File: src/rtl/factor_pkg.sv
// Shared constants and helpers for the factorization operand path.
package factor_pkg;

  localparam logic MODE_FIXED = 1'b0;
  localparam logic MODE_RR    = 1'b1;

  function automatic int clog2_min1(input int n);
    return ($clog2(n) < 1) ? 1 : $clog2(n);
  endfunction

endpackage

File: src/rtl/stream_select_arbiter_rr_pick.sv
// Combinational rotate-priority picker: first asserted request at or after ptr, wrapping.
module rr_pick
  import factor_pkg::*;
#(
  parameter  int CHANNELS = 8,
  localparam int SEL_W    = clog2_min1(CHANNELS)
) (
  input  logic [CHANNELS-1:0] req,
  input  logic [SEL_W-1:0]    ptr,
  output logic [CHANNELS-1:0] gnt_onehot,
  output logic [SEL_W-1:0]    gnt_idx,
  output logic                any
);

  int w_idx;

  always_comb begin
    gnt_onehot = '0;
    gnt_idx    = '0;
    any        = 1'b0;
    w_idx      = 0;
    for (int i = 0; i < CHANNELS; i++) begin
      // Subtract instead of modulo: ptr is always < CHANNELS, so one wrap suffices.
      w_idx = int'(ptr) + i;
      if (w_idx >= CHANNELS) w_idx = w_idx - CHANNELS;
      if (!any && req[w_idx]) begin
        any               = 1'b1;
        gnt_onehot[w_idx] = 1'b1;
        gnt_idx           = SEL_W'(w_idx);
      end
    end
  end

endmodule

File: src/rtl/stream_select_arbiter.sv
// N-way valid/ready stream selector (fixed address or round-robin) with a one-deep
// registered output stage and backpressure.
module stream_select_arbiter
  import factor_pkg::*;
#(
  parameter  int SIZE     = 1,
  parameter  int CHANNELS = 8,
  localparam int SEL_W    = clog2_min1(CHANNELS)
) (
  input  logic                     clk,
  input  logic                     rst_n,
  input  logic                     mode,
  input  logic [SEL_W-1:0]         sel_addr,
  input  logic [CHANNELS*SIZE-1:0] x_data,
  input  logic [CHANNELS-1:0]      x_valid,
  output logic [CHANNELS-1:0]      x_ready,
  output logic [SIZE-1:0]          y,
  output logic [SEL_W-1:0]         y_chan,
  output logic                     y_valid,
  input  logic                     y_ready
);

  logic [SIZE-1:0]     r_y;
  logic [SEL_W-1:0]    r_y_chan;
  logic                r_y_valid;
  logic [SEL_W-1:0]    r_rr_ptr;

  logic                w_load;
  logic [CHANNELS-1:0] w_rr_onehot;
  logic [SEL_W-1:0]    w_rr_idx;
  logic                w_rr_any;
  logic                w_cand_any;
  logic [SEL_W-1:0]    w_cand_idx;
  logic [CHANNELS-1:0] w_cand_onehot;

  rr_pick #(.CHANNELS(CHANNELS)) u_rr_pick (
    .req        (x_valid),
    .ptr        (r_rr_ptr),
    .gnt_onehot (w_rr_onehot),
    .gnt_idx    (w_rr_idx),
    .any        (w_rr_any)
  );

  assign w_load = !r_y_valid || y_ready;

  always_comb begin
    w_cand_any    = 1'b0;
    w_cand_idx    = '0;
    w_cand_onehot = '0;
    if (mode == MODE_RR) begin
      w_cand_any    = w_rr_any;
      w_cand_idx    = w_rr_idx;
      w_cand_onehot = w_rr_onehot;
    end else if (int'(sel_addr) < CHANNELS) begin
      // Guard matters only when CHANNELS is not a power of two.
      w_cand_any               = x_valid[sel_addr];
      w_cand_idx               = sel_addr;
      w_cand_onehot[sel_addr]  = x_valid[sel_addr];
    end
  end

  assign x_ready = (rst_n && w_load && w_cand_any) ? w_cand_onehot : '0;

  always_ff @(posedge clk) begin
    if (!rst_n) begin
      r_y       <= '0;
      r_y_chan  <= '0;
      r_y_valid <= 1'b0;
      r_rr_ptr  <= '0;
    end else if (w_load) begin
      if (w_cand_any) begin
        r_y       <= x_data[int'(w_cand_idx)*SIZE +: SIZE];
        r_y_chan  <= w_cand_idx;
        r_y_valid <= 1'b1;
        if (mode == MODE_RR)
          r_rr_ptr <= (w_cand_idx == SEL_W'(CHANNELS-1)) ? '0 : w_cand_idx + 1'b1;
      end else begin
        r_y_valid <= 1'b0;
      end
    end
  end

  assign y       = r_y;
  assign y_chan  = r_y_chan;
  assign y_valid = r_y_valid;

endmodule

File: config.mk
export PLATFORM = asap7
export DESIGN_NAME = stream_select_arbiter
export DESIGN_NICKNAME = d
export VERILOG_FILES = /design/src/rtl/factor_pkg.sv /design/src/rtl/stream_select_arbiter_rr_pick.sv /design/src/rtl/stream_select_arbiter.sv
export SDC_FILE = /design/constraint.sdc
export NUM_CORES = 1
export LEC_CHECK = 0
export BUFFER_PORTS_ARGS = -buffer_cell BUFx2_ASAP7_75t_R
export CAP_MARGIN = 20
export CORE_MARGIN = 1.5
export CORE_UTILIZATION = 50
export CORNER = WC
export DETAILED_ROUTE_END_ITERATION = 10
export PLACE_DENSITY_LB_ADDON = 0.05
export SYNTH_ARGS = -nofsm -noshare
export SYNTH_HDL_FRONTEND = slang
export SYNTH_SLANG_ARGS = --single-unit
File: constraint.sdc
# times in ps, capacitances in fF
create_clock -name clk -period 1140 [get_ports clk]
set_input_delay 0 -clock clk [delete_from_list [all_inputs] [get_ports clk]]
set_output_delay 0 -clock clk [all_outputs]
set_load 0.5 [all_outputs]
==> metrics.txt, run 1 <==
Ports 36; Peak Freq 1130 MHz; drt first pass iters 3; synth warn 1; max_cap viols 0; RSZ-0062 raised after global routing false; area share of the largest cell type after synthesis 0.0773; Synth Instances 332; Max Slew Vio Count 0; most frequent cells in the layout BUFx2, AND2x2, NAND2x1, OR3x1; Die Span Y approximately 12 microns; LEAKAGE 436 nW; DR DRC count 0; syn_area_per_cell about 0.11 sq um; chip width 11.6 microns; grt total ovfl 0; first-pass GRT wire length 1490 microns; pin count of the biggest net entering global routing 33; clock latency on the worst-skew pair 58 ps; area occupied by multi-input gates 31.3 sq um; worst relative slew slack 0.305; power density over the cells 2200 mW/mm^2; Core Rows 31; H-tree depth 1; DR vias 3456; worst min-delay path startpoint x_data[5]; Clock transition at path regs between 20 and 30 ps; vias in the first global route 3031; DP Area 39.4 sq um; clk buf depth 2; Hold Crit Class in -> reg; Critical path origin r_rr_ptr[1]; final setup TNS 0 ps; register area 2.35 sq um; total track usage 0.0833; drt via density 8.41; Initial Util 0.520; Die Area 136 sq um; Mapped Area 37.3 sq um; Setup CP Type reg -> out; initial DRC count between 80 and 90; Final HPWL DP 781 microns; status finished, final reports clean; flop2flop setup slack 286 ps; FFs w/ async S/R, synth 0; post-route cell area ~40 sq um; Worst Path Max Fanout 32; final setup fails 0; final hold vios 0; total clock sinks 8; WP data arrival about 900 ps; CP required about 1100 ps; VDD IR max 0.453 mV; Root Buffer Master BUFx2; Layout area overhead 6.60%; Antenna Cells 0; synth top area cells AND2x2, OA211x2, DFFHQNx1, NAND2x1, OR3x1; CORE AREA 71.9 sq um; min Tclk post-route 885 ps; post-route clock period utilization 0.777; # fillers 426; dominant synthesized flop cell DFFHQNx1; Crit Reg-Reg Startpoint r_rr_ptr[1]; CTS tree done; Post-layout nets between 300 and 400; layout cell share with drive strength beyond 1 0.444; cts bufs inserted 3; commonest non-fill, non-tap cell in the layout BUFx2; CP Capture Type output port; input/output buffers 35; cell taking the most area after synthesis AND2x2; Total Wirelength 967 microns; worst slew pin tran 223 ps; Final ANT Viol Nets 0; routed len/inst 2.35 microns; Yosys cell types between 40 and 50; Critical Path Source Type register; Placer Congestion 0.585; Yosys reg bits 8; Seq/Total Area, Yosys 0.0625; syn nets 355; # resized after CTS 0; Clock Skew 5.34 ps
final timing paths:
check / endpoint / depth (start not counted)
setup / recovery: x_ready[0] / 11
setup reg to reg: y / 10
hold reg to reg: y_chan[0] / 2
hold / removal: y / 4
repair_timing:
item | CTS | global route
endpoints found under the hold margin | 1 | 0
setup buffers | 0 | 0
hold buffers | 2 | 0
state kept, by name (all words and copies together) (netlist names):
signal / flops
y_valid: 1
r_rr_ptr: 3
y_chan: 3
y: 1
synth_stat cells (7+ instances only):
cell type,instances
AND2x2,33
NAND2x1,24
OR3x1,24
INVx1,22
OA211x2,22
BUFx2,20
AO21x1,15
OA21x2,15
AO32x1,14
OR2x2,13
AND3x1,10
AND4x1,10
AO221x1,9
AOI22x1,9
AOI211x1,8
DFFHQNx1,8
NOR3x1,8
AOI21x1,7
metrics by stage:
stage / util / total power, mW / std cells / hold WS, ps / setup slack, ps
2_1_floorplan: - / 0.0752 / 332 / 4.97 / 497
5_1_grt: 0.554 / 0.0905 / 411 / 10.7 / 225
6_report: 0.554 / 0.0874 / 411 / 8.92 / 255
3_5_place_dp: 0.548 / 0.0814 / 405 / 50.9 / 293
4_1_cts: 0.554 / 0.0866 / 411 / 9.46 / 266
3_3_place_gp: 0.548 / 0.0814 / 405 / 50.6 / 307
layout make-up:
| cell class | count | area share |
|---|---|---|
| tap | 62 | 0.0454 |
| multi-input combinational | 272 | 0.786 |
| sequential | 8 | 0.0590 |
| inverter | 23 | 0.0256 |
| timing repair buffer | 42 | 0.0769 |
| clock buffer | 4 | 0.00733 |
worst max-delay path: stages (launching register included):
cell	delay [ps]
DFFHQNx2	179
INVx2	65
AO21x1	73
OA22x2	60
AOI211x1	98
OA211x2	116
AO21x1	46
AND2x2	36
OR3x1	44
OA21x2	38
OA21x2	35
BUFx2	28
per-layer routing:
layer / global-route usage / vias to the layer above / wire length, microns / part of all wire
M7: 0 / - / 0 / 0
M6: 0 / 0 / 0 / 0
M5: 0.0158 / 0 / 24 / 0.025
M4: 0.0185 / 24 / 93 / 0.096
M3: 0.172 / 264 / 477 / 0.49
M2: 0.193 / 1875 / 371 / 0.38
M1: - / 1293 / - / -
power by group:
group / leakage (nW) / internal [mW] / total, mW / switching (mW)
Combinational: 408 / 0.0319 / 0.0719 / 0.0396
Clock: 3.77 / 0.00275 / 0.00517 / 0.00241
Sequential: 23.4 / 0.00828 / 0.0103 / 0.00199
Total: 436 / 0.0429 / 0.0874 / 0.0440
cell families after synthesis:
kind of cell	count (synthesis)	synth area share
AO/OA/AOI/OAI	124	0.442
buffers and inverters	52	0.100
flip-flops	8	0.0625
AND/OR/NAND/NOR	141	0.365
XOR/XNOR	7	0.0308
(Power assumes the default switching activity.)
==> run 2: changes to the inputs <==
Clock period 1140 ps to 840 ps, I/O delays scaled along.
==> run 2 against run 1 <==
Net effect:
- core utilization is 0.30 points higher
- clock power is 41% higher
- worst hold slack worse by 3.9 ps
- critical path type unchanged
- setup slack worse by 210 ps
- flip-flop and latch count stayed put
==> metrics.txt, run 2 (same netlist as run 1, synthesis figures left out) <==
CP required 840 ps (was 1140 ps); total track usage 0.0800 (was 0.0833); Ports 36 (unchanged); first-pass GRT wire length 1430 microns (was 1490 microns); Setup CP Type reg -> out (unchanged); clock latency on the worst-skew pair 59 ps (was 58 ps); routed len/inst 2.26 microns (was 2.35 microns); # resized after CTS 0 (unchanged); min Tclk post-route 800 ps; H-tree depth 1 (unchanged); RSZ-0062 raised after global routing false (unchanged); CORE AREA 71.9 sq um (unchanged); final hold vios 0 (unchanged); Layout area overhead 7.19% (was 6.60%); initial DRC count 127 (was 84); Die Area 136 sq um (unchanged); post-layout utilization of the core 0.557 (was 0.554); Critical path origin r_rr_ptr[1] (unchanged); Worst Path Max Fanout 28 (was 32); Initial Util 0.520 (unchanged); Crit Reg-Reg Startpoint r_rr_ptr[1] (unchanged); grt total ovfl 0 (unchanged); total clock sinks 8 (unchanged); drt first pass iters 4 (was 3); Total Wirelength 932 microns (was 967 microns); Hold Crit Class in -> reg (unchanged); post-CTS setup repair buffer count 0 (unchanged); power density over the cells 2960 mW/mm^2 (was 2200 mW/mm^2); Final HPWL DP 746 microns (was 781 microns); Antenna Cells 0 (unchanged); vias in the first global route 2858 (was 3031); cts bufs inserted 3 (unchanged); pin count of the biggest net entering global routing 30 (was 33); DR DRC count 0 (unchanged); layout cell share with drive strength beyond 1 0.447 (was 0.444); worst relative slew slack 0.499 (was 0.305); clk buf depth 2 (unchanged); final setup TNS 0 ps (unchanged); worst slew pin tran 160 ps (was 223 ps); DR vias 3303 (was 3456); Max Slew Vio Count 0 (unchanged); Core Rows 31 (unchanged); drt via density 8.00 (was 8.41); Clock transition at path regs 31 ps (was 29 ps); Post-layout nets 375 (was 373); Root Buffer Master BUFx2 (unchanged); post-route clock period utilization 0.952; chip width 11.6 microns (unchanged); M2 Routed Length 366 microns (was 371 microns); max_cap viols 0 (unchanged); Placer Congestion 0.588 (was 0.585); Peak Freq 1250 MHz; final setup fails 0 (unchanged); worst min-delay path startpoint x_data[5] (unchanged); most frequent cells in the layout BUFx2, AND2x2, NAND2x1, OR3x1 (unchanged); CP Capture Type output port (unchanged); Final ANT Viol Nets 0 (unchanged); WP data arrival 800 ps (was 885 ps); commonest non-fill, non-tap cell in the layout BUFx2 (unchanged); VDD IR max 0.589 mV (was 0.453 mV); status finished, final reports clean (unchanged); Die Span Y 11.6 microns (unchanged); M3 WL 441 microns (was 477 microns); Clock Skew 5.96 ps (was 5.34 ps); input/output buffers 35 (unchanged); length of routed M4 wiring 94 microns (was 93 microns); Critical Path Source Type register (unchanged); CTS tree done (unchanged); LEAKAGE 441 nW (was 436 nW)
-- run 2: final cells by class --
class,count,area (sq um)
multi-input cells,272,31.3
fillers,431,31.8
repair buffers,44,3.28
flip-flops and latches,8,2.35
clock buffers,4,0.292
well taps,62,1.81
inverters,23,1.02
-- run 2: where the power goes --
part	internal, mW	switching, mW	total [mW]
logic	0.0438	0.0545	0.0988
clock network	0.00374	0.00355	0.00728
registers	0.0112	0.00123	0.0125
total	0.0588	0.0593	0.119
-- run 2: layer usage --
| layer | up-vias | part of all wire | track usage |
|---|---|---|---|
| M1 | 1296 | - | - |
| M2 | 1768 | 0.39 | 0.197 |
| M3 | 213 | 0.47 | 0.152 |
| M4 | 26 | 0.10 | 0.0185 |
| M5 | 0 | 0.032 | 0.0194 |
| M6 | 0 | 0 | 0 |
| M7 | - | 0 | 0 |
-- run 2: worst max-delay path: stages (launching register included) --
cell      delay (ps)
DFFHQNx2         123
BUFx3             79
NAND2x1           44
OA211x2           62
OR3x1             51
AND4x2            76
AND4x2            71
AO21x1            54
AO21x1            60
OR2x2             64
AOI21x1           22
BUFx2             32
-- run 2: metrics by stage --
step,cell area (sq um),std cells,hold WS (ps),power [mW],worst slack (ps)
after CTS,40.0,413,5.49,0.118,44.7
after detailed placement,39.6,407,51.5,0.111,76.4
after global routing,40.0,413,4.78,0.123,12.3
after global placement,39.6,407,51.1,0.111,86.3
final,40.0,413,5.02,0.119,40.3
after floorplan,37.3,332,4.97,0.102,197
-- run 2: final timing paths --
kind                                    to  slack, ps  cells after the start
worst max-delay path            x_ready[3]         40                     11
worst min-delay path                     y          5                      4
worst max register to register           y         73                     11
worst min register to register   y_chan[1]        115                      2
-- run 2: repair_timing --
| item | 4_1_cts | 5_1_grt |
|---|---|---|
| endpoints found under the setup margin | 0 | 0 |
| hold endpoints to repair | 1 | 0 |
| hold buffers | 2 | 0 |
==> run 3: changes to the inputs <==
Settings changed: CAP_MARGIN 20 to 0, GPL_TIMING_DRIVEN set to 0.
==> run 3 against run 2 <==
Net effect:
- combinational power up 6%
- setup slack gained 54 ps
- worst hold slack gained 5.4 ps
- power grew 4.1%
- global-route usage rose by 0.67 points
- sequential share of layout area shrank 0.31 points
- maximum frequency rose by 7.3%
- via count rose by 3.2%
- critical path type unchanged
- highest routed layer unchanged
==> metrics.txt, run 3 (same netlist as run 1, synthesis figures left out) <==
input/output buffers 34 (was 35); routed len/inst 2.24 microns (was 2.26 microns); chip width 11.6 microns (unchanged); RSZ-0062 raised after global routing false (unchanged); WP data arrival 745 ps (was 800 ps); Final HPWL DP 802 microns (was 746 microns); length of routed M4 wiring 92 microns (was 94 microns); area occupied by multi-input gates 31.3 sq um (unchanged); Total Wirelength 969 microns (was 932 microns); commonest non-fill, non-tap cell in the layout BUFx2 (unchanged); Critical Path Source Type register (unchanged); Hold Crit Class in -> reg (unchanged); grt total ovfl 0 (unchanged); total clock sinks 8 (unchanged); max_cap viols 0 (unchanged); final setup fails 0 (unchanged); Max Used Layer M5 (unchanged); Die Span Y 11.6 microns (unchanged); pin count of the biggest net entering global routing 11 (was 30); worst slew pin tran 95.6 ps (was 160 ps); register area 2.33 sq um (was 2.35 sq um); Clock transition at path regs 29 ps (was 31 ps); Core Rows 31 (unchanged); Root Buffer Master BUFx2 (unchanged); Antenna Cells 0 (unchanged); # fillers 452 (was 431); DR DRC count 0 (unchanged); Place WS 157 ps (was 76.4 ps); CTS tree done (unchanged); power density over the cells 2940 mW/mm^2 (was 2960 mW/mm^2); layout cell share with drive strength beyond 1 0.474 (was 0.447); clk buf depth 2 (unchanged); drt first pass iters 3 (was 4); M3 WL 474 microns (was 441 microns); clock latency on the worst-skew pair 59 ps (about the same); min Tclk post-route 745 ps (was 800 ps); CP required 840 ps (about the same); DR vias 3408 (was 3303); CORE AREA 71.9 sq um (unchanged); CP Capture Type output port (unchanged); status finished, final reports clean (unchanged); Setup CP Type reg -> out (unchanged); total track usage 0.0867 (was 0.0800); cells on worst reg2reg path 14 (was 11); Peak Freq 1340 MHz (was 1250 MHz); Worst Path Max Fanout 10 (was 28); Layout area overhead 12.5% (was 7.19%); final setup TNS 0 ps (unchanged); VDD IR max 0.554 mV (was 0.589 mV); drt via density 7.87 (was 8.00); worst relative slew slack 0.701 (was 0.499); cts bufs inserted 3 (unchanged); first-pass GRT wire length 1560 microns (was 1430 microns); Initial Util 0.520 (unchanged); Clock Skew 4.94 ps (was 5.96 ps); post-route clock period utilization 0.887 (was 0.952); initial DRC count 103 (was 127); H-tree depth 1 (unchanged); Hold Path Depth 4 (unchanged); Ports 36 (unchanged); Die Area 136 sq um (unchanged); Max Slew Vio Count 0 (unchanged); Placer Congestion 0.569 (was 0.588); Post-layout nets 396 (was 375); most frequent cells in the layout BUFx2, AND2x2, NAND2x1, OR3x1 (unchanged); vias in the first global route 3128 (was 2858); final hold vios 0 (unchanged); Final ANT Viol Nets 0 (unchanged); LEAKAGE 482 nW (was 441 nW); # resized after CTS 0 (unchanged); M2 Routed Length 376 microns (was 366 microns); setup ws final 94.8 ps (was 40.3 ps)
run 3: final cells by class:
type	instances	share of cell area
well taps	62	0.0431
flip-flops and latches	8	0.0556
plain buffers	29	0.0646
multi-input cells	272	0.745
repair buffers	36	0.0625
inverters	23	0.0243
clock buffers	3	0.00521
run 3: layer usage:
metal  vias to the layer above  global-route usage
M4                          30              0.0156
M6                           0                   0
M2                        1840               0.207
M5                           0              0.0152
M3                         200               0.178
M1                        1338                   -
M7                           -                   0
run 3: repair_timing:
item / 4_1_cts / 5_1_grt
setup buffers: 0 / 0
hold endpoints to repair: 1 / 0
hold buffers: 2 / 0
run 3: metrics by stage:
stage / hold slack [ps] / cell area (sq um) / instances / util / total power, mW
2_1_floorplan: 4.97 / 37.3 / 332 / - / 0.102
3_3_place_gp: 50.0 / 41.6 / 428 / 0.579 / 0.116
3_5_place_dp: 51.3 / 41.6 / 428 / 0.579 / 0.117
4_1_cts: 12.1 / 42.0 / 433 / 0.584 / 0.123
5_1_grt: 13.8 / 42.0 / 433 / 0.584 / 0.129
6_report: 10.5 / 42.0 / 433 / 0.584 / 0.123
run 3: worst paths after layout:
path	slack, ps	startpoint	endpoint
max	95	r_rr_ptr[1]	x_ready[0]
min	10	x_data[5]	y
max reg2reg	154	r_rr_ptr[1]	r_rr_ptr[2]
min reg2reg	119	y	y
run 3: critical path, stage by stage, from the launching register on:
cell      delay, ps
DFFHQNx1         81
BUFx6f           41
INVx2            33
AO21x1           69
OA22x2           67
AOI211x1         51
BUFx6f           51
OA211x2          61
AO21x1           46
AND2x2           38
OR3x1            45
OA21x2           38
OA21x2           36
BUFx2            28
run 3: report_power, final:
| group | total, mW | switching, mW | internal [mW] |
|---|---|---|---|
| clock | 0.00628 | 0.00343 | 0.00285 |
| sequential | 0.0117 | 0.000488 | 0.0112 |
| combinational | 0.105 | 0.0568 | 0.0482 |
